The PDK used here is IHP SG13G2 with a modified .lib file: the timing, capacitance and power values were changed, while the .lef, .gds and wire RC files are unchanged. All results below are for the modified .lib, and differ from what the original PDK gives.

--- config.mk ---
export PLATFORM = ihp-sg13g2
export DESIGN_NAME = anfsqrt_arbiter
export DESIGN_NICKNAME = d
export VERILOG_FILES = /design/src/rtl/anfsqrt_pkg.sv /design/src/rtl/anfsqrt_rr_pick.sv /design/src/rtl/anfsqrt_arbiter.sv
export SDC_FILE = /design/constraint.sdc
export NUM_CORES = 1
export LEC_CHECK = 0
export BUFFER_PORTS_ARGS = -buffer_cell sg13g2_buf_4
export CORE_UTILIZATION = 40
export CTS_CLUSTER_DIAMETER = 120
export DETAILED_ROUTE_END_ITERATION = 6
export GPL_TIMING_DRIVEN = 0
export LIB_FILES = /design/modified/sg13g2_stdcell_typ_1p20V_25C.lib
export PLACE_DENSITY = 0.9
export SETUP_SLACK_MARGIN = 0.02
export SLEW_MARGIN = 20
export SYNTH_ARGS = -nofsm -noshare
export SYNTH_HDL_FRONTEND = slang
export SYNTH_SLANG_ARGS = --single-unit
--- constraint.sdc ---
create_clock -name clk -period 1.2 [get_ports clk]
set_input_delay 0.12 -clock clk [delete_from_list [all_inputs] [get_ports clk]]
set_output_delay 0.12 -clock clk [all_outputs]
set_load 0.005 [all_outputs]
--- src/rtl/anfsqrt_pkg.sv ---
// Shared widths and FSM encoding for the anfsqrt arbiter family.
package anfsqrt_pkg;

  localparam int QUERY_W  = 32;
  localparam int RESULT_W = 16;

  typedef enum logic [1:0] {
    IDLE  = 2'b00,
    ISSUE = 2'b01,
    WAIT  = 2'b10,
    RESP  = 2'b11
  } state_t;

endpackage

--- src/rtl/anfsqrt_rr_pick.sv ---
// Combinational round-robin picker: first requester above i_rr_ptr wins, wrapping modulo NUM_REQ.
module anfsqrt_rr_pick #(
  parameter int NUM_REQ = 4,
  parameter int ID_W    = $clog2(NUM_REQ)
) (
  input  logic [NUM_REQ-1:0] i_req,
  input  logic [ID_W-1:0]    i_rr_ptr,
  output logic [NUM_REQ-1:0] o_grant,
  output logic [ID_W-1:0]    o_grant_id,
  output logic               o_any
);

  always_comb begin
    logic [ID_W-1:0] w_idx;
    o_grant    = '0;
    o_grant_id = '0;
    o_any      = 1'b0;
    w_idx      = '0;
    // k=NUM_REQ revisits i_rr_ptr itself, so the last owner is served only when alone.
    for (int k = 1; k <= NUM_REQ; k++) begin
      w_idx = ID_W'((int'(i_rr_ptr) + k) % NUM_REQ);
      if (!o_any && i_req[w_idx]) begin
        o_any          = 1'b1;
        o_grant_id     = w_idx;
        o_grant[w_idx] = 1'b1;
      end
    end
  end

endmodule

--- src/rtl/anfsqrt_arbiter.sv ---
// Round-robin arbiter sharing one sqrt unit among NUM_REQ requesters, one query in flight.
// Optional macro ANFSQRT_ARB_ZERO_BYPASS_EN: zero radicands skip the sqrt unit and answer 0 directly.
module anfsqrt_arbiter
  import anfsqrt_pkg::*;
#(
  parameter int NUM_REQ = 4,
  parameter int ID_W    = $clog2(NUM_REQ)
) (
  input  logic                        clk,
  input  logic                        reset_n,
  input  logic [NUM_REQ-1:0]          req_valid,
  input  logic [QUERY_W*NUM_REQ-1:0]  req_query,
  output logic [NUM_REQ-1:0]          req_ready,
  output logic [NUM_REQ-1:0]          resp_valid,
  input  logic [NUM_REQ-1:0]          resp_ready,
  output logic [RESULT_W-1:0]         resp_result,
  output logic [ID_W-1:0]             resp_id,
  output logic [QUERY_W-1:0]          sq_query,
  output logic                        sq_query_valid,
  input  logic                        sq_query_ready,
  input  logic [RESULT_W-1:0]         sq_result,
  input  logic                        sq_result_valid
);

  state_t                r_state;
  state_t                w_state_nxt;
  logic [QUERY_W-1:0]    r_query;
  logic [ID_W-1:0]       r_owner;
  logic [ID_W-1:0]       r_rr_ptr;
  logic [RESULT_W-1:0]   r_resp_result;
  logic [ID_W-1:0]       r_resp_id;

  logic [NUM_REQ-1:0]    w_grant;
  logic [ID_W-1:0]       w_grant_id;
  logic                  w_any;
  logic [QUERY_W-1:0]    w_win_query;
  logic                  w_accept;
  logic                  w_zero;
  logic                  w_resp_hs;

  anfsqrt_rr_pick #(
    .NUM_REQ (NUM_REQ),
    .ID_W    (ID_W)
  ) u_pick (
    .i_req      (req_valid),
    .i_rr_ptr   (r_rr_ptr),
    .o_grant    (w_grant),
    .o_grant_id (w_grant_id),
    .o_any      (w_any)
  );

  always_comb begin
    w_win_query = '0;
    for (int k = 0; k < NUM_REQ; k++) begin
      if (w_grant[k]) w_win_query = req_query[k*QUERY_W +: QUERY_W];
    end
  end

`ifdef ANFSQRT_ARB_ZERO_BYPASS_EN
  assign w_zero = (w_win_query == '0);
`else
  assign w_zero = 1'b0;
`endif

  assign w_accept  = (r_state == IDLE) && w_any;
  assign w_resp_hs = (r_state == RESP) && resp_ready[r_owner];

  always_ff @(posedge clk or negedge reset_n) begin
    if (!reset_n) r_state <= IDLE;
    else          r_state <= w_state_nxt;
  end

  always_comb begin
    w_state_nxt    = r_state;
    req_ready      = '0;
    resp_valid     = '0;
    sq_query_valid = 1'b0;
    unique case (r_state)
      IDLE: begin
        req_ready = w_grant;
        if (w_any) w_state_nxt = w_zero ? RESP : ISSUE;
      end
      ISSUE: begin
        // The unit offers no separate ack: valid only ever rises together with ready.
        sq_query_valid = sq_query_ready;
        if (sq_query_ready) w_state_nxt = WAIT;
      end
      WAIT: begin
        if (sq_result_valid) w_state_nxt = RESP;
      end
      RESP: begin
        resp_valid[r_owner] = 1'b1;
        if (resp_ready[r_owner]) w_state_nxt = IDLE;
      end
      default: w_state_nxt = IDLE;
    endcase
  end

  always_ff @(posedge clk or negedge reset_n) begin
    if (!reset_n) begin
      r_query       <= '0;
      r_owner       <= '0;
      r_rr_ptr      <= ID_W'(NUM_REQ - 1);
      r_resp_result <= '0;
      r_resp_id     <= '0;
    end else begin
      if (w_accept) begin
        r_query <= w_win_query;
        r_owner <= w_grant_id;
        if (w_zero) begin
          r_resp_result <= '0;
          r_resp_id     <= w_grant_id;
        end
      end
      // The unit's result is a bare pulse; only the one awaited in WAIT is captured.
      if (r_state == WAIT && sq_result_valid) begin
        r_resp_result <= sq_result;
        r_resp_id     <= r_owner;
      end
      if (w_resp_hs) r_rr_ptr <= r_owner;
    end
  end

  assign sq_query    = r_query;
  assign resp_result = r_resp_result;
  assign resp_id     = r_resp_id;

endmodule

--- ihp-sg13g2_excerpts/config.mk ---
# Some lines of ihp-sg13g2/config.mk
# A value set with ?= is a default, which the design's own settings replace.
export DONT_USE_CELLS += \
sg13g2_lgcp_1 \
sg13g2_sighold \
sg13g2_slgcp_1 \
sg13g2_dfrbp_2
export CORE_MARGIN ?= 17.5
export PLACE_DENSITY ?= 0.65
export MIN_ROUTING_LAYER    ?= Metal2
export MAX_ROUTING_LAYER    ?= Metal5
--- ihp-sg13g2_excerpts/tech.lef ---
# Some lines of ihp-sg13g2/lef/sg13g2_tech.lef
LAYER Metal1
  TYPE ROUTING ;
  DIRECTION HORIZONTAL ;
  PITCH 0.42 ;
  WIDTH 0.16 ;
END Metal1
LAYER Metal2
  TYPE ROUTING ;
  DIRECTION VERTICAL ;
  PITCH 0.48 ;
  WIDTH 0.20 ;
END Metal2
LAYER Metal3
  TYPE ROUTING ;
  DIRECTION HORIZONTAL ;
  PITCH 0.42 ;
  WIDTH 0.20 ;
END Metal3
LAYER Metal4
  TYPE ROUTING ;
  DIRECTION VERTICAL ;
  PITCH 0.48 ;
  WIDTH 0.20 ;
END Metal4
LAYER Metal5
  TYPE ROUTING ;
  DIRECTION HORIZONTAL ;
  PITCH 0.42 ;
  WIDTH 0.20 ;
END Metal5
# Some lines of ihp-sg13g2/lef/sg13g2_stdcell.lef
SITE CoreSite
  CLASS CORE ;
  SIZE 0.48 BY 3.78 ;
END CoreSite
--- ihp-sg13g2_excerpts/setRC.tcl ---
# Some lines of ihp-sg13g2/setRC.tcl
# Resistance in kohm and capacitance in pF, per um of wire. Final timing uses extracted values instead.
set_layer_rc -layer Metal2 -resistance 2.53519E-03 -capacitance 1.69121E-04
set_layer_rc -layer Metal3 -resistance 1.54329E-03 -capacitance 1.82832E-04
set_layer_rc -layer Metal4 -resistance 6.31424E-04 -capacitance 1.66454E-04
set_layer_rc -layer Metal5 -resistance 6.84051E-04 -capacitance 8.57431E-05
set_wire_rc -signal -resistance 2.07259E-03 -capacitance 1.73072E-04
set_wire_rc -clock -resistance 2.48603E-03 -capacitance 1.44812E-04
--- ihp-sg13g2_excerpts/modified/cells.lib ---
/* Modified .lib (not the original IHP SG13G2 values) */
/* Excerpt of the modified library that the flow read. It holds, for a selection of cell families,
   the type with the most total area after synthesis (run 1). It also covers part of the worst setup
   path after synthesis (run 1). Some of that path's arcs have their delay table, with only the
   index points near the path's slews and loads. Of an arc's conditions, only those that set its
   delay on the path are kept. Further tables are examples, with their first few index points only.
   Everything else is left out. */
/* /design/modified/sg13g2_stdcell_typ_1p20V_25C.lib (modified) */
library (sg13g2_stdcell_typ_1p20V_25C) {
  delay_model : table_lookup;
  capacitive_load_unit (1,pf);
  leakage_power_unit : "1pW";
  time_unit : "1ns";
  voltage_unit : "1V";
  nom_voltage : 1.2;
  power_lut_template (POWER_7x7ds1) {
    variable_1 : input_transition_time;
    variable_2 : total_output_net_capacitance;
  }
  lu_table_template (TIMING_DELAY_7x7ds1) {
    variable_1 : input_net_transition;
    variable_2 : total_output_net_capacitance;
  }
  power_lut_template (passive_POWER_7x1ds1) {
    variable_1 : input_transition_time;
  }
  cell (sg13g2_a221oi_1) {
    area : 14.5152;
    pin (Y) {
      direction : "output";
      function : "!((A1*A2)+(B1*B2)+C1)";
      timing () {
        related_pin : "A2";
        timing_sense : negative_unate;
        timing_type : combinational;
        when : "(A1 * B1 * !B2 * !C1)";
        cell_rise (TIMING_DELAY_7x7ds1) {
          index_1 ("0.0186, 0.0966");
          index_2 ("0.001, 0.0234, 0.039");
          values ( \
            "0.113876, 0.305548, 0.437289", \
            "0.142932, 0.335811, 0.46775" \
          );
        }
      }
    }
    pin (A1) {
      direction : "input";
      capacitance : 0.00373785;
    }
    pin (A2) {
      direction : "input";
      capacitance : 0.00378311;
    }
    pin (B1) {
      direction : "input";
      capacitance : 0.00368491;
    }
    pin (B2) {
      direction : "input";
      capacitance : 0.00380594;
    }
    pin (C1) {
      direction : "input";
      capacitance : 0.00359843;
    }
  }
  cell (sg13g2_a22oi_1) {
    area : 10.8486;
    cell_leakage_power : 268.009;
    pin (Y) {
      direction : "output";
      function : "!((A1*A2)+(B1*B2))";
      timing () {
        related_pin : "B2";
        timing_sense : negative_unate;
        timing_type : combinational;
        when : "(A1 * !A2)";
        cell_fall (TIMING_DELAY_7x7ds1) {
          index_1 ("0.0186, 0.0966, 0.174");
          index_2 ("0.001, 0.0234");
          values ( \
            "0.0332186, 0.123368", \
            "0.0574563, 0.163602", \
            "0.0712116, 0.198266" \
          );
        }
      }
      internal_power () {
        related_pin : "B2";
        rise_power (POWER_7x7ds1) {
          index_1 ("0.0186, 0.0966");
          index_2 ("0.001, 0.0234, 0.039");
          values ( \
            "0.0025071, 0.00274384, 0.00273242", \
            "0.00225054, 0.00252477, 0.00258331" \
          );
        }
      }
    }
    pin (A1) {
      direction : "input";
      capacitance : 0.00391055;
    }
    pin (A2) {
      direction : "input";
      capacitance : 0.00390057;
    }
    pin (B1) {
      direction : "input";
      capacitance : 0.00382772;
    }
    pin (B2) {
      direction : "input";
      capacitance : 0.00379939;
    }
  }
  cell (sg13g2_and2_1) {
    area : 9.072;
    cell_leakage_power : 290.357;
    pin (X) {
      direction : "output";
      function : "(A*B)";
      timing () {
        related_pin : "A";
        timing_sense : positive_unate;
        timing_type : combinational;
        cell_rise (TIMING_DELAY_7x7ds1) {
          index_1 ("0.0186, 0.0966, 0.174");
          index_2 ("0.001, 0.0234");
          values ( \
            "0.0822089, 0.167502", \
            "0.122124, 0.208624", \
            "0.148318, 0.235842" \
          );
        }
      }
    }
    pin (A) {
      direction : "input";
      capacitance : 0.00231373;
    }
    pin (B) {
      direction : "input";
      capacitance : 0.00230787;
    }
  }
  cell (sg13g2_buf_4) {
    area : 14.5152;
    pin (X) {
      direction : "output";
      function : "A";
      timing () {
        related_pin : "A";
        timing_sense : positive_unate;
        timing_type : combinational;
        cell_fall (TIMING_DELAY_7x7ds1) {
          index_1 ("0.0186, 0.0966");
          index_2 ("0.001, 0.0936, 0.156");
          values ( \
            "0.0824269, 0.167173, 0.213918", \
            "0.131796, 0.217873, 0.264825" \
          );
        }
      }
    }
    pin (A) {
      direction : "input";
      capacitance : 0.00510897;
    }
  }
  cell (sg13g2_buf_8) {
    area : 23.5872;
    cell_leakage_power : 1288.4;
    pin (X) {
      direction : "output";
      function : "A";
    }
    pin (A) {
      direction : "input";
      capacitance : 0.0118208;
    }
  }
  cell (sg13g2_dfrbpq_1) {
    area : 48.9888;
    cell_leakage_power : 949.56;
    pin (Q) {
      direction : "output";
      function : "IQ";
      timing () {
        related_pin : "CLK";
        timing_sense : non_unate;
        timing_type : rising_edge;
        cell_rise (TIMING_DELAY_7x7ds1) {
          index_1 ("0.0186, 0.0966");
          index_2 ("0.001, 0.0234");
          values ( \
            "0.201642, 0.285807", \
            "0.250109, 0.335016" \
          );
        }
      }
    }
    pin (CLK) {
      direction : "input";
      capacitance : 0.00315744;
      internal_power () {
        rise_power (passive_POWER_7x1ds1) {
          index_1 ("0.0186, 0.0966, 0.174");
          values ( \
            "0.00894791, 0.00863501, 0.00865639" \
          );
        }
      }
    }
    pin (D) {
      direction : "input";
      capacitance : 0.00161837;
    }
    pin (RESET_B) {
      direction : "input";
      capacitance : 0.00579879;
    }
    ff (IQ,IQN) {
      clear : "RESET_B'";
      clocked_on : "CLK";
      next_state : "D";
    }
  }
  cell (sg13g2_inv_1) {
    area : 5.4432;
    cell_leakage_power : 91.3546;
    pin (Y) {
      direction : "output";
      function : "!(A)";
      timing () {
        related_pin : "A";
        timing_sense : negative_unate;
        timing_type : combinational;
        cell_rise (TIMING_DELAY_7x7ds1) {
          index_1 ("0.0186, 0.0966, 0.174");
          index_2 ("0.001, 0.0234, 0.039");
          values ( \
            "0.0185082, 0.0764072, 0.115323", \
            "0.0358501, 0.114641, 0.155108", \
            "0.0445134, 0.144927, 0.190113" \
          );
        }
      }
    }
    pin (A) {
      direction : "input";
      capacitance : 0.00344094;
    }
  }
  cell (sg13g2_mux2_1) {
    area : 18.144;
    cell_leakage_power : 509.922;
    pin (X) {
      direction : "output";
      function : "(!S*A0)+(S*A1)";
      timing () {
        related_pin : "A0";
        timing_sense : positive_unate;
        timing_type : combinational;
        cell_rise (TIMING_DELAY_7x7ds1) {
          index_1 ("0.0186, 0.0966, 0.174");
          index_2 ("0.001, 0.0234, 0.039");
          values ( \
            "0.0762072, 0.144328, 0.187146", \
            "0.110464, 0.178905, 0.221816", \
            "0.133775, 0.203078, 0.246127" \
          );
        }
      }
      internal_power () {
        related_pin : "S";
        rise_power (POWER_7x7ds1) {
          index_1 ("0.0186, 0.0966, 0.174");
          index_2 ("0.001, 0.0234");
          values ( \
            "0.00744295, 0.00775504", \
            "0.00736805, 0.00766432", \
            "0.00734247, 0.00758068" \
          );
        }
      }
    }
    pin (A0) {
      direction : "input";
      capacitance : 0.00275274;
    }
    pin (A1) {
      direction : "input";
      capacitance : 0.00285576;
    }
    pin (S) {
      direction : "input";
      capacitance : 0.00499981;
    }
  }
  cell (sg13g2_nand2_1) {
    area : 7.2576;
    cell_leakage_power : 185.24;
    pin (Y) {
      direction : "output";
      function : "!(A*B)";
    }
    pin (A) {
      direction : "input";
      capacitance : 0.00334768;
    }
    pin (B) {
      direction : "input";
      capacitance : 0.00345462;
    }
  }
  cell (sg13g2_nand2_2) {
    area : 10.8864;
    pin (Y) {
      direction : "output";
      function : "!(A*B)";
      timing () {
        related_pin : "A";
        timing_sense : negative_unate;
        timing_type : combinational;
        cell_fall (TIMING_DELAY_7x7ds1) {
          index_1 ("0.0186, 0.0966");
          index_2 ("0.001, 0.0468, 0.078");
          values ( \
            "0.0402505, 0.186306, 0.282728", \
            "0.0705631, 0.246333, 0.343927" \
          );
        }
      }
    }
    pin (A) {
      direction : "input";
      capacitance : 0.00648628;
    }
    pin (B) {
      direction : "input";
      capacitance : 0.00662723;
    }
  }
  cell (sg13g2_nor2b_1) {
    area : 9.072;
    cell_leakage_power : 201.9;
    pin (Y) {
      direction : "output";
      function : "!(A+!B_N)";
      timing () {
        related_pin : "A";
        timing_sense : negative_unate;
        timing_type : combinational;
        cell_fall (TIMING_DELAY_7x7ds1) {
          index_1 ("0.0966, 0.174");
          index_2 ("0.001, 0.0234, 0.039");
          values ( \
            "0.0448024, 0.12458, 0.163574", \
            "0.0566606, 0.160316, 0.2061" \
          );
        }
      }
    }
    pin (A) {
      direction : "input";
      capacitance : 0.00309889;
    }
    pin (B_N) {
      direction : "input";
      capacitance : 0.00240189;
    }
  }
  cell (sg13g2_o21ai_1) {
    area : 9.072;
    cell_leakage_power : 324.198;
    pin (Y) {
      direction : "output";
      function : "!((A1+A2)*B1)";
      timing () {
        related_pin : "A1";
        timing_sense : negative_unate;
        timing_type : combinational;
        cell_rise (TIMING_DELAY_7x7ds1) {
          index_1 ("0.0186, 0.0966");
          index_2 ("0.001, 0.0234, 0.039");
          values ( \
            "0.0675099, 0.225863, 0.334294", \
            "0.0963018, 0.258592, 0.367309" \
          );
        }
      }
    }
    pin (A1) {
      direction : "input";
      capacitance : 0.00394471;
    }
    pin (A2) {
      direction : "input";
      capacitance : 0.0039085;
    }
    pin (B1) {
      direction : "input";
      capacitance : 0.00375527;
    }
  }
  cell (sg13g2_or2_1) {
    area : 9.072;
    cell_leakage_power : 220.598;
    pin (X) {
      direction : "output";
      function : "(A+B)";
      timing () {
        related_pin : "A";
        timing_sense : positive_unate;
        timing_type : combinational;
        cell_rise (TIMING_DELAY_7x7ds1) {
          index_1 ("0.0186, 0.0966");
          index_2 ("0.001, 0.0234");
          values ( \
            "0.0603124, 0.130905", \
            "0.100078, 0.17123" \
          );
        }
      }
    }
    pin (A) {
      direction : "input";
      capacitance : 0.00274031;
    }
    pin (B) {
      direction : "input";
      capacitance : 0.0025498;
    }
  }
}
The following results are with the modified .lib, not the original.
[Word level (Yosys, flattened, before mapping)]
Index checks and enable logic that the tools add are counted.
Cells by class
  eq/ne operators: 7
  $add $sub $neg: 4
  bitwise operators: 3
  muxes and demuxes: 46
  reductions and logical operators: 16
  $lt $le $gt $ge: 10
Operators by type and width (count)
  $mux 32: 4
  $mux 4: 6
  $mux 2: 9
  $mux 16: 1
  $lt 2x3->1 const B: 5
  $mux 1: 15
  $or 4x4->4: 3
  $logic_and 1x1->1: 11
  $bmux 1 s2: 5
  $demux 1 s2: 5
  $ge 2x1->1 const B: 5
  $pmux 2 s4: 1
  $ne 2x2->1 const B: 3
  $add 2x1->2 const B: 2
  $add 2x2->2 const B: 2
  $eq 2x2->1 const B: 2
  $reduce_and 4->1: 1
  $logic_not 1->1: 3
  $eq 2x1->1 const B: 1
  $logic_not 2->1: 1
  $ne 2x1->1 const B: 1
Storage, ports and cells
  logic and storage cells: 92
  input bits: 156
  output and inout port bits: 59
  flip-flop bits (word level): 56

[Depth between registers and ports, before layout]
Gate-level depths: netlist (run 1).
  depth after elaboration: 17
  gate-level depth with buffers: 8
  mapped depth without buffers: 5

[Hierarchy]
Synthesis (run 1) repeated with hierarchy kept, for this count alone.
Unflattened totals
  cells, all modules: 417
  area, all modules: 6212.1 um2
Modules (own cells, without submodules)
  anfsqrt_arbiter: cells an instance 380, sequential area each 2743.4 um2, instances 1, area each 5876.5 um2
  anfsqrt_rr_pick: cells an instance 37, sequential area each 0.0 um2, instances 1, area each 335.6 um2

[Worst setup path before layout (run 1)]
No wires, ideal clock.
  kind: register to register
  start point: register r_rr_ptr[0]
  end point: register r_query[10], in the netlist sq_query[10]
  setup slack: -0.096 ns
  library setup time: 0.168 ns
  stages on the path, launching flop included: 9
  clock period less this slack: 1.296 ns
  required time: 1.032 ns
  path buffers: 3
  data arrival time: 1.128 ns
  cell sequence: dfrbpq_1 > buf_8 > nand2_2 > a221oi_1 > nor2b_1 > buf_4 > buf_8 > a221oi_1 > a22oi_1
Between the ends
  word-level cells in the longest chain between the ends: 17
  elaborated cells on any way between the ends: 54
  classes of those cells: 4 x add/sub; 8 x order compare; 28 x mux; 3 x bitwise; 11 x reduce/logical
RTL lines
  from (decl): RTL line anfsqrt_arbiter.sv:29  | logic [ID_W-1:0] r_rr_ptr;
  from (signal assigned): RTL line anfsqrt_arbiter.sv:103  | r_rr_ptr <= ID_W'(NUM_REQ - 1);
  from (signal assigned): RTL line anfsqrt_arbiter.sv:120  | if (w_resp_hs) r_rr_ptr <= r_owner;
  branches (longest 17 deep; another with $lt 2x3->1)
  to (signal assigned): RTL line anfsqrt_arbiter.sv:108  | r_query <= w_win_query;
  to (decl): RTL line anfsqrt_arbiter.sv:27  | logic [QUERY_W-1:0] r_query;
Several ways; the timed one is not identified. The select of a mux whose other input is x is not followed.
A chain may end at the register's enable or synchronous reset.

[Worst setup path after layout (run 1)]
  start point: register r_rr_ptr[1]
  end point: register r_query[0], in the netlist sq_query[0]
Same word-level chain as after synthesis.

[Cells and area after synthesis (run 1), for the excerpt's cell types]
Instances and area
  dfrbpq_1: count 56, total area 2743.4 um2
  a22oi_1: count 65, total area 705.2 um2
  a221oi_1: count 35, total area 508.0 um2
  mux2_1: count 17, total area 308.4 um2
  buf_8: count 9, total area 212.3 um2
  inv_1: count 35, total area 190.5 um2
  o21ai_1: count 9, total area 81.6 um2
  nor2b_1: count 8, total area 72.6 um2
  nand2_1: count 9, total area 65.3 um2
  buf_4: count 4, total area 58.1 um2
  and2_1: count 2, total area 18.1 um2
  or2_1: count 2, total area 18.1 um2
  nand2_2: count 1, total area 10.9 um2
  other types (12): count 43, total area 430.0 um2
  all cells: count 295, total area 5422.6 um2

[Slew, load and delay along the worst setup path after synthesis (run 1)]
No wires, ideal clock.
Start of the path
  kind: register to register
  clock arrival at the launching flip-flop: 0.0000 ns
Arcs
  dfrbpq_1: pins CLK -> Q, edges rise -> rise, input slew 0.0000 ns, output load 0.0120 pF, cell delay 0.2314 ns
  buf_8: pins A -> X, edges rise -> rise, input slew 0.0767 ns, output load 0.0407 pF, cell delay 0.1317 ns
  nand2_2: pins A -> Y, edges rise -> fall, input slew 0.0475 ns, output load 0.0138 pF, cell delay 0.0954 ns
  a221oi_1: pins B1 -> Y, edges fall -> rise, input slew 0.0829 ns, output load 0.0032 pF, cell delay 0.1317 ns
  nor2b_1: pins A -> Y, edges rise -> fall, input slew 0.1054 ns, output load 0.0049 pF, cell delay 0.0605 ns
  buf_4: pins A -> X, edges fall -> fall, input slew 0.0406 ns, output load 0.0460 pF, cell delay 0.1377 ns
  buf_8: pins A -> X, edges fall -> fall, input slew 0.0655 ns, output load 0.0372 pF, cell delay 0.1297 ns
  a221oi_1: pins A2 -> Y, edges fall -> rise, input slew 0.0407 ns, output load 0.0039 pF, cell delay 0.1468 ns
  a22oi_1: pins B2 -> Y, edges rise -> fall, input slew 0.1134 ns, output load 0.0016 pF, cell delay 0.0636 ns
At the end point
  data arrival time: 1.1284 ns
  required time: 1.0325 ns
  setup slack: -0.0959 ns

The following results are with the modified .lib, not the original.
==> results.toml, run 1 <==
[clock_network]
cts_tree = "done"
cts_buffer_depth = 2
cts_buffers = 9
cts.sink_count = 56
cts-root-buf = "buf_4"
path_clk_slew_ns = 0.07
clk_latency_ns = 0.36
h-tree-depth = 3

[hold_path]
hold_start = "req_query[98]"
min_path_cells = 3
hp-class = "primary input to register"
whs_endpoint = "sq_query[2]"

[status]
status = "complete, but fails checks"
violations = "setup timing"

[timing]
drv_fanout = 0
final_hold_viol_count = 0
max_freq_mhz = 531
setup_violations = 63
finalClockSkew_ns = 0.00856
tightestPinTransition_ns = 0.355
slew_headroom_pct = 85.8
rsz0062_at_grt = "yes"
maxSlewViolCount = 0
min_period_ns = 1.88
finalCritPeriodShare_pct = 157
setup_ws_ns = -0.684

[logic_synthesis]
synth_comb_area_leader = "compound AO/OA/AOI/OAI gates"
seq_area_frac_synth_pct = 50.6
synth_compound_area_share_pct = 25.5
netlist-cell-type-count = 25
synth-seq-cells = 56
synth_nets = 451
syn_area_per_cell_um2 = 18.4
syn-cell-area_um2 = 5430
synth_cells = 295
synth_simple_gate_area_share_pct = 7.06
yosys_warnings = 1
synthMuxAreaShare_pct = 6.39
synth-xor-area-share_pct = 0

[critical_path]
crit_path_top_delay_cell = "dfrbpq_2"
cp_cell_sequence = "buf_8, buf_16, nor2b_2, a221oi_1, nor2b_1, buf_2, buf_8, buf_16, buf_2, buf_16, buf_16, a22oi_1, a22oi_1"
reg2reg_slack_ns = -0.68
cp_common_cell = "buf_16"
crit_path_start_kind = "register"
r2r-end = "sq_query[0]"
critPathCaptureType = "register"
cp_data_required_time_ns = 1.39
worstPathArrival_ns = 2.08
r2r-start = "r_rr_ptr[1]"
setup.worst_path.class = "register to register"
slowest_delay_ns = 0.28
rr_worst_depth = 13
worstPathMaxFanout = 8

[floorplanning]
fp.dieArea_um2 = 22900
start_util_pct = 41.2
tapCellCount = 0
ioPinCount = 215
core_area_um2 = 13200
core.rowCount = 30
die_h_um = 151
dieWidth_um = 151

[detailed_routing]
dr.max_layer_used = "Metal5"
drc = 0
routed_wirelength_um = 23600
wl_metal2_um = 12200
metal4_length_um = 1630
drtIter0Drc = 452
avgViaCountPerCell = 6.33
wl_metal3_um = 9720
wl_per_cell_um = 36.2
drtPass1Iterations = 4
vias = 4126
drtAntennaViolNets = 0

[placement]
gp_congestion = 0.613
port_buffers = 214
placedCellCount = 545
post-dp-hpwl_um = 15900

[layout]
fill_cells = 377
layout_commonest_cell = "buf_4"
final_core_util_pct = 85.4
diodes = 0
layout-drive-gt1-share_pct = 48.0
final_cell_mix = "buf_4 (223), a22oi_1 (65), dfrbpq_1 (52)"
area.growth.synth_to_final_pct = 107
fin_nets = 803
finalNonFillerCells = 652

[global_route]
grt_use_total_pct = 12.5
grt_max_degree = 9
grt_pass1_wl_um = 31800
overflow = 0
grt_pass1_vias = 3950
antenna_found_initial = 0

[power]
irDropWorstVdd_mv = 17.9
powerDensity_nw_per_um2 = 774
power_leakage_nw = 583
p_total_mw = 8.71

[job]
cap_violations = 0
-- critical path: cells and delay by family, from the launching register on --
kind | cells | cell delay [ns]
AO/OA/AOI/OAI | 3 | 0.36
buffers and inverters | 8 | 0.94
flip-flops | 1 | 0.28
AND/OR/NAND/NOR | 2 | 0.14
-- power by group --
group	internal [mW]	switching [mW]	total (mW)
clock network	0.208	0.474	0.682
registers	3.07	0.469	3.54
logic	2.20	2.28	4.48
-- per-stage QoR --
| stage | setup TNS, ns | setup slack (ns) | cell area (um2) | hold slack (ns) |
|---|---|---|---|---|
| 2_1_floorplan | -2.43 | -0.0836 | 5430 | 0.245 |
| 3_3_place_gp | -8.08 | -0.290 | 8540 | 0.346 |
| 3_5_place_dp | -50.88 | -1.14 | 8800 | 0.346 |
| 4_1_cts | -22.15 | -0.648 | 10500 | 0.0000930 |
| 5_1_grt | -30.63 | -0.774 | 11300 | -0.0195 |
| 6_report | -25.77 | -0.684 | 11300 | 0.0131 |
-- state kept, by name, summed over array words and instances, names as in the netlist --
| register | cells |
|---|---|
| sq_query | 32 |
| resp_result | 16 |
| r_owner | 2 |
| r_rr_ptr | 2 |
| r_state | 2 |
| resp_id | 2 |
-- area by class of cell --
cell class              count  area (um2)  area share [%]
repair buffers            345        5420            48.2
inverters                  35         192            1.71
clock buffers              16         181            1.61
flip-flops and latches     56        2750            24.4
plain buffers              21         523            4.64
multi-input cells         179        2180            19.4
-- cell families after synthesis --
logic type      Yosys count
compound gates          117
buf+inv                  60
mux                      18
simple gates             44
flops                    56
-- metal layers --
metal   vias to the layer above  global-route usage (%)
Metal5                        -                       0
Metal4                       10                   0.868
Metal3                      257                    18.8
Metal2                     1962                    32.0
Metal1                     1897                       -
-- worst max-delay path by stage --
stage                      start  slack (ns)      endpoint  cells past startpoint
floorplan            r_rr_ptr[0]       -0.08  sq_query[10]                      8
global placement     r_rr_ptr[1]       -0.29  req_ready[0]                      6
detailed placement  req_valid[1]       -1.14   sq_query[0]                     10
CTS                  r_rr_ptr[1]       -0.65  req_ready[3]                     10
global route         r_rr_ptr[1]       -0.77  req_ready[3]                     10
finish               r_rr_ptr[1]       -0.68   sq_query[0]                     13
-- what timing repair did --
| item | CTS | global route |
|---|---|---|
| pin swaps | 19 | 34 |
| setup buffers | 24 | 23 |
| setup endpoints to repair | 72 | 64 |
| hold buffers | 40 | 11 |
| resized for setup | 101 | 49 |
| cloned | 0 | 0 |
| hold endpoints to repair | 35 | 9 |
-- Yosys cell counts --
master / number / share of area (%)
a21oi_2: 1 / 0.27
and2_1: 2 / 0.33
nor2_1: 8 / 1.1
o21ai_1: 9 / 1.5
or2_1: 2 / 0.33
buf_1: 2 / 0.27
nand2_1: 9 / 1.2
dfrbpq_1: 56 / 51
a21o_1: 3 / 0.70
buf_8: 9 / 3.9
buf_2: 10 / 1.7
mux4_1: 1 / 0.70
buf_4: 4 / 1.1
nand2_2: 1 / 0.20
mux2_1: 17 / 5.7
a21oi_1: 4 / 0.67
nor2b_1: 8 / 1.3
nor3_1: 5 / 0.84
a221oi_1: 35 / 9.4
nand2b_2: 1 / 0.27
nand3_1: 4 / 0.67
a22oi_1: 65 / 13
nand2b_1: 2 / 0.33
nand3b_1: 2 / 0.47
inv_1: 35 / 3.5
(Power assumes the default switching activity.)
==> inputs of run 2 (changes only) <==
--- a/config.mk
+++ b/config.mk
@@ -11,9 +11,10 @@
 export DETAILED_ROUTE_END_ITERATION = 6
 export GPL_TIMING_DRIVEN = 0
 export LIB_FILES = /design/modified/sg13g2_stdcell_typ_1p20V_25C.lib
-export PLACE_DENSITY = 0.9
+export PLACE_DENSITY = 0.87
 export SETUP_SLACK_MARGIN = 0.02
 export SLEW_MARGIN = 20
 export SYNTH_ARGS = -nofsm -noshare
 export SYNTH_HDL_FRONTEND = slang
+export SYNTH_HIERARCHICAL = 1
 export SYNTH_SLANG_ARGS = --single-unit
The following results are with the modified .lib, not the original.
==> results.toml, run 2 <==
[status]
status = "complete, but fails checks"
violations = "setup timing"

[clock_network]
clk_latency_ns = 0.36
cts_buffers = 9
h-tree-depth = 3
cts_buffer_depth = 2
cts.sink_count = 56
path_clk_slew_ns = 0.08
cts-root-buf = "buf_4"
cts_tree = "done"

[detailed_routing]
drtAntennaViolNets = 0
wl_per_cell_um = 35.0
drc = 0
avgViaCountPerCell = 6.21
routed_wirelength_um = 26300
vias = 4662
drtPass1Iterations = 5
drtIter0Drc = 458

[global_route]
metal4_usage_pct = 0.621
top_usage_layer = "Metal2"
grt_max_degree = 9
antenna_found_initial = 0
grt_use_total_pct = 12.3
overflow = 0
grt_pass1_wl_um = 35200
use_metal3_pct = 18.0
gr-usage-metal2_pct = 32.4
grt_pass1_vias = 4498

[layout]
area.growth.synth_to_final_pct = 91.2
finalNonFillerCells = 751
fin_nets = 909
final_cell_mix = "buf_4 (225), a21oi_1 (74), inv_1 (64)"
layout_commonest_cell = "buf_4"
diodes = 0
layout-drive-gt1-share_pct = 44.2
largest_reg_flops = 32

[critical_path]
rr_worst_depth = 15
setup.worst_path.class = "register to register"
worstPathArrival_ns = 2.31
worstPathMaxFanout = 8
cp_data_required_time_ns = 1.41
critPathCaptureType = "register"
crit_path_start_kind = "register"

[timing]
slew_headroom_pct = 85.8
rsz0062_at_grt = "yes"
maxSlewViolCount = 0
setup_ws_ns = -0.896
drv_fanout = 0
min_period_ns = 2.10
finalCritPeriodShare_pct = 175
finalClockSkew_ns = 0.00981
final_hold_viol_count = 0
setup_violations = 57
tightestPinTransition_ns = 0.356
max_freq_mhz = 477

[power]
p_total_mw = 9.30
irDropWorstVdd_mv = 16.1
power_leakage_nw = 761
powerDensity_nw_per_um2 = 783

[logic_synthesis]
syn-cell-area_um2 = 6210
synth-main-ff-cell = "dfrbpq_1"
synth_area_leader_cell = "dfrbpq_1"
yosys_warnings = 4
synth_nets = 573
syn_area_per_cell_um2 = 14.9
netlist-cell-type-count = 23
synth_cells = 417
yosysMostFrequentCell = "a21oi_1"
netlist_top_cells_area = "dfrbpq_1 (44%), a21oi_1 (12%), a221oi_1 (7.9%)"
synth-seq-cells = 56
seq_area_frac_synth_pct = 44.2
yosys-top-cells-count = "a21oi_1 (85), inv_1 (65), dfrbpq_1 (56), a221oi_1 (34), o21ai_1 (33)"
synth_top_area_share_pct = 44.2

[floorplanning]
fp.dieArea_um2 = 25500
dieWidth_um = 160
core_area_um2 = 15000
core.rowCount = 32
start_util_pct = 41.3
tapCellCount = 0
ioPinCount = 215
die_h_um = 160

[placement]
place_ws_ns = -1.54
port_buffers = 214
placedCellCount = 673
post-dp-hpwl_um = 18000
gp_congestion = 0.601

[hold_path]
hp-class = "primary input to register"
min_path_cells = 3

[job]
cap_violations = 0
-- run 2: cell count changes after synthesis, moves of 9 or more --
cell | previous run | this run
inv_1 | 35 | 65
a21oi_1 | 4 | 85
o21ai_1 | 9 | 33
or3_1 | 0 | 9
a22oi_1 | 65 | 10
nand2_1 | 9 | 31
buf_1 | 2 | 11
-- run 2: cell type report --
cell class,instances,area [um2]
Multi-Input combinational cell,263,2850
Sequential cell,56,2750
Timing Repair Buffer,330,5160
Buffer,28,630
Inverter,65,356
Clock buffer,9,131
Fill cell,531,3160
-- run 2: path summary, 6_finish.rpt --
check                          endpoint  slack [ns]            from
setup / recovery           sq_query[24]       -0.90     r_rr_ptr[1]
hold / removal             sq_query[31]       0.009  req_query[127]
setup reg to reg           sq_query[24]       -0.90     r_rr_ptr[1]
hold reg to reg            sq_query[16]        0.38    sq_query[16]
max in group asynchronous  sq_query[28]        0.03         reset_n
min in group asynchronous  sq_query[24]        0.29         reset_n
-- run 2: through the flow --
step           utilization [%]  hold WS [ns]  TNS [ns]  area, um2
2_1_floorplan                -         0.245     -7.29       6450
3_3_place_gp              63.5         0.346    -15.99       9550
3_5_place_dp              65.6         0.345    -73.43       9860
4_1_cts                   75.9       0.00545    -29.87      11400
5_1_grt                   79.0      -0.00765    -37.86      11900
6_report                  79.0       0.00915    -32.57      11900
-- run 2: where the power goes --
part           internal, mW  switching (mW)
registers              3.06           0.473
logic                  2.40            2.73
clock network         0.169           0.473
-- run 2: cells by family (layout without fill, tap and decap cells) --
group	after synthesis	in the layout	share of synthesized area, %
AOI/OAI and AO/OA	162	162	26.9
muxes	23	23	6.75
DFF	56	56	44.2
and+or+nand+nor	78	78	10.7
buffers and inverters	98	432	11.4
-- run 2: per-layer routing --
metal | share of wire, % | routed length [um] | vias to the layer above
Metal2 | 53 | 13800 | 2242
Metal5 | 0 | 0 | -
Metal1 | - | - | 2173
Metal3 | 40 | 10400 | 247
Metal4 | 7.9 | 2090 | 0
-- run 2: what timing repair did --
action | in CTS | in global routing
setup buffers | 44 | 19
endpoints found under the setup margin | 79 | 65
endpoints found under the hold margin | 17 | 4
hold buffers | 17 | 4
gates resized for setup | 122 | 52
pin swaps | 39 | 20
-- run 2: worst max-delay path, stage by stage, from the launching register on --
cell and delay [ns]:
dfrbpq_1 0.27, inv_2 0.06, buf_8 0.12, buf_16 0.10, and2_1 0.10, o21ai_1 0.15
a21oi_2 0.13, buf_8 0.14, buf_16 0.11, buf_2 0.14, buf_8 0.13, buf_8 0.12
a21oi_1 0.10, o21ai_1 0.08, a221oi_1 0.14, a21oi_1 0.05
==> inputs of run 3 (changes only) <==
--- a/config.mk
+++ b/config.mk
@@ -6,12 +6,14 @@
 export NUM_CORES = 1
 export LEC_CHECK = 0
 export BUFFER_PORTS_ARGS = -buffer_cell sg13g2_buf_4
-export CORE_UTILIZATION = 40
+export CELL_PAD_IN_SITES_DETAIL_PLACEMENT = 0
+export CELL_PAD_IN_SITES_GLOBAL_PLACEMENT = 1
+export CORE_UTILIZATION = 31
 export CTS_CLUSTER_DIAMETER = 120
 export DETAILED_ROUTE_END_ITERATION = 6
 export GPL_TIMING_DRIVEN = 0
 export LIB_FILES = /design/modified/sg13g2_stdcell_typ_1p20V_25C.lib
-export PLACE_DENSITY = 0.87
+export PLACE_DENSITY = 0.91
 export SETUP_SLACK_MARGIN = 0.02
 export SLEW_MARGIN = 20
 export SYNTH_ARGS = -nofsm -noshare
The following results are with the modified .lib, not the original.
==> results.toml, run 3 (synthesis results as in run 2) <==
[layout]
diodes = 0
largest_reg_flops = 32
fin_nets = 892
area.growth.synth_to_final_pct = 88.3
layout_commonest_cell = "buf_4"
finalNonFillerCells = 734
final_cell_mix = "buf_4 (220), a21oi_1 (71), inv_1 (64)"
layout-drive-gt1-share_pct = 44.8

[power]
pwr-share-seq_pct = 37.5
power_switching_mw = 3.44
intPower_mw = 5.81
irDropWorstVdd_mv = 9.46
powerDensity_nw_per_um2 = 791
power_frac_clock_pct = 9.4
p_comb_share_pct = 53.1
p_sw_share_pct = 37.2
power_leakage_nw = 1470

[timing]
final_hold_viol_count = 0
rsz0062_at_grt = "yes"
holdWs_ns = 0.0616
max_freq_mhz = 509
setup_violations = 65
finalCritPeriodShare_pct = 164
slew_headroom_pct = 85.7
finalClockSkew_ns = 0.00514
min_period_ns = 1.96
tightestPinTransition_ns = 0.358
maxSlewViolCount = 0
drv_fanout = 0
setup_ws_ns = -0.763

[floorplanning]
die_h_um = 177
dieWidth_um = 177
tapCellCount = 0
ioPinCount = 215
fp.dieArea_um2 = 31200
start_util_pct = 31.5
core.rowCount = 37
core_area_um2 = 19700

[critical_path]
critPathCaptureType = "primary output"
crit_path_start_kind = "register"
cp_common_cell = "buf_16"
reg2reg_slack_ns = -0.73
cp_cell_sequence = "inv_2, buf_8, buf_16, and2_1, o21ai_1, a21oi_2, buf_8, buf_16, buf_16, buf_16, and2_1, buf_4"
r2r-start = "r_rr_ptr[1]"
r2r-end = "sq_query[18]"
cp_num_buf_inv = 8
worstPathArrival_ns = 1.84
worstPathMaxFanout = 8
slowest_delay_ns = 0.25
crit_path_top_delay_cell = "dfrbpq_1"
cpLargestDelayFamily = "buffers and inverters"
cp_data_required_time_ns = 1.08
rr_worst_depth = 14
setup.worst_path.class = "register to primary output"

[placement]
port_buffers = 214
place_ws_ns = -1.54
post-dp-hpwl_um = 18500
placedCellCount = 672
gp_congestion = 0.597

[detailed_routing]
drc = 0
vias = 4144
wl_per_cell_um = 30.8
drtAntennaViolNets = 0
routed_wirelength_um = 22600
drtPass1Iterations = 4
drtIter0Drc = 230
avgViaCountPerCell = 5.65

[clock_network]
path_clk_slew_ns = 0.05
cts_buffers = 9
cts_tree = "done"
clk_latency_ns = 0.28
cts-root-buf = "buf_8"
h-tree-depth = 3
cts.sink_count = 56
holdBufCountCts = 0
cts_buffer_depth = 2

[hold_path]
whs_endpoint = "resp_result[9]"
min_path_cells = 2
hold_start = "sq_result[9]"
hp-class = "primary input to register"

[status]
violations = "setup timing"
status = "complete, but fails checks"

[global_route]
antenna_found_initial = 0
grt_pass1_vias = 4401
overflow = 0
grt_use_total_pct = 9.58
grt_pass1_wl_um = 33200
grt_max_degree = 9

[job]
cap_violations = 0
==> run 3: what timing repair did <==
| item | in CTS | in global routing |
|---|---|---|
| pin swaps | 38 | 31 |
| setup buffers | 44 | 14 |
| gates resized for setup | 130 | 22 |
| setup endpoints to repair | 79 | 65 |
==> run 3: layout make-up <==
class / instances / area (um2)
plain buffers: 29 / 595
clock buffers: 9 / 212
fillers: 1011 / 8040
inverters: 65 / 356
multi-input cells: 263 / 2860
flip-flops and latches: 56 / 2750
repair buffers: 312 / 4930
==> run 3: worst max path at each step <==
stage / from / endpoint / slack [ns] / depth (start not counted)
floorplan: r_rr_ptr[1] / sq_query[28] / -0.24 / 10
global placement: r_rr_ptr[1] / sq_query[18] / -0.48 / 9
detailed placement: r_rr_ptr[1] / sq_query[18] / -1.54 / 13
CTS: r_rr_ptr[1] / req_ready[1] / -0.77 / 12
global route: r_rr_ptr[1] / req_ready[1] / -0.88 / 12
finish: r_rr_ptr[1] / req_ready[1] / -0.76 / 12
==> run 3: metrics by stage <==
| stage | utilization (%) | TNS, ns | cell area, um2 | total power, mW |
|---|---|---|---|---|
| after detailed placement | 49.9 | -63.66 | 9850 | 7.24 |
| after global placement | 48.4 | -17.22 | 9550 | 6.95 |
| after CTS | 58.1 | -25.54 | 11500 | 9.09 |
| after global routing | 59.3 | -35.35 | 11700 | 9.85 |
| final | 59.3 | -29.00 | 11700 | 9.26 |
| after floorplan | - | -7.29 | 6450 | 5.37 |
==> run 3: routing by layer <==
layer,global-route usage [%],vias to the layer above,wire [um],share of wire (%)
Metal5,0,-,0,0
Metal3,15.6,131,10500,47
Metal1,-,2142,-,-
Metal4,0.189,0,775,3.4
Metal2,23.4,1871,11300,50
==> run 3: power by group through the flow <==
stage               Combinational (mW)  Sequential [mW]  Clock [mW]
floorplan                         1.98             3.39           0
global placement                  3.48             3.48           0
detailed placement                3.73             3.51           0
CTS                               4.71             3.48       0.894
global route                      5.35             3.54       0.956
finish                            4.91             3.47       0.871
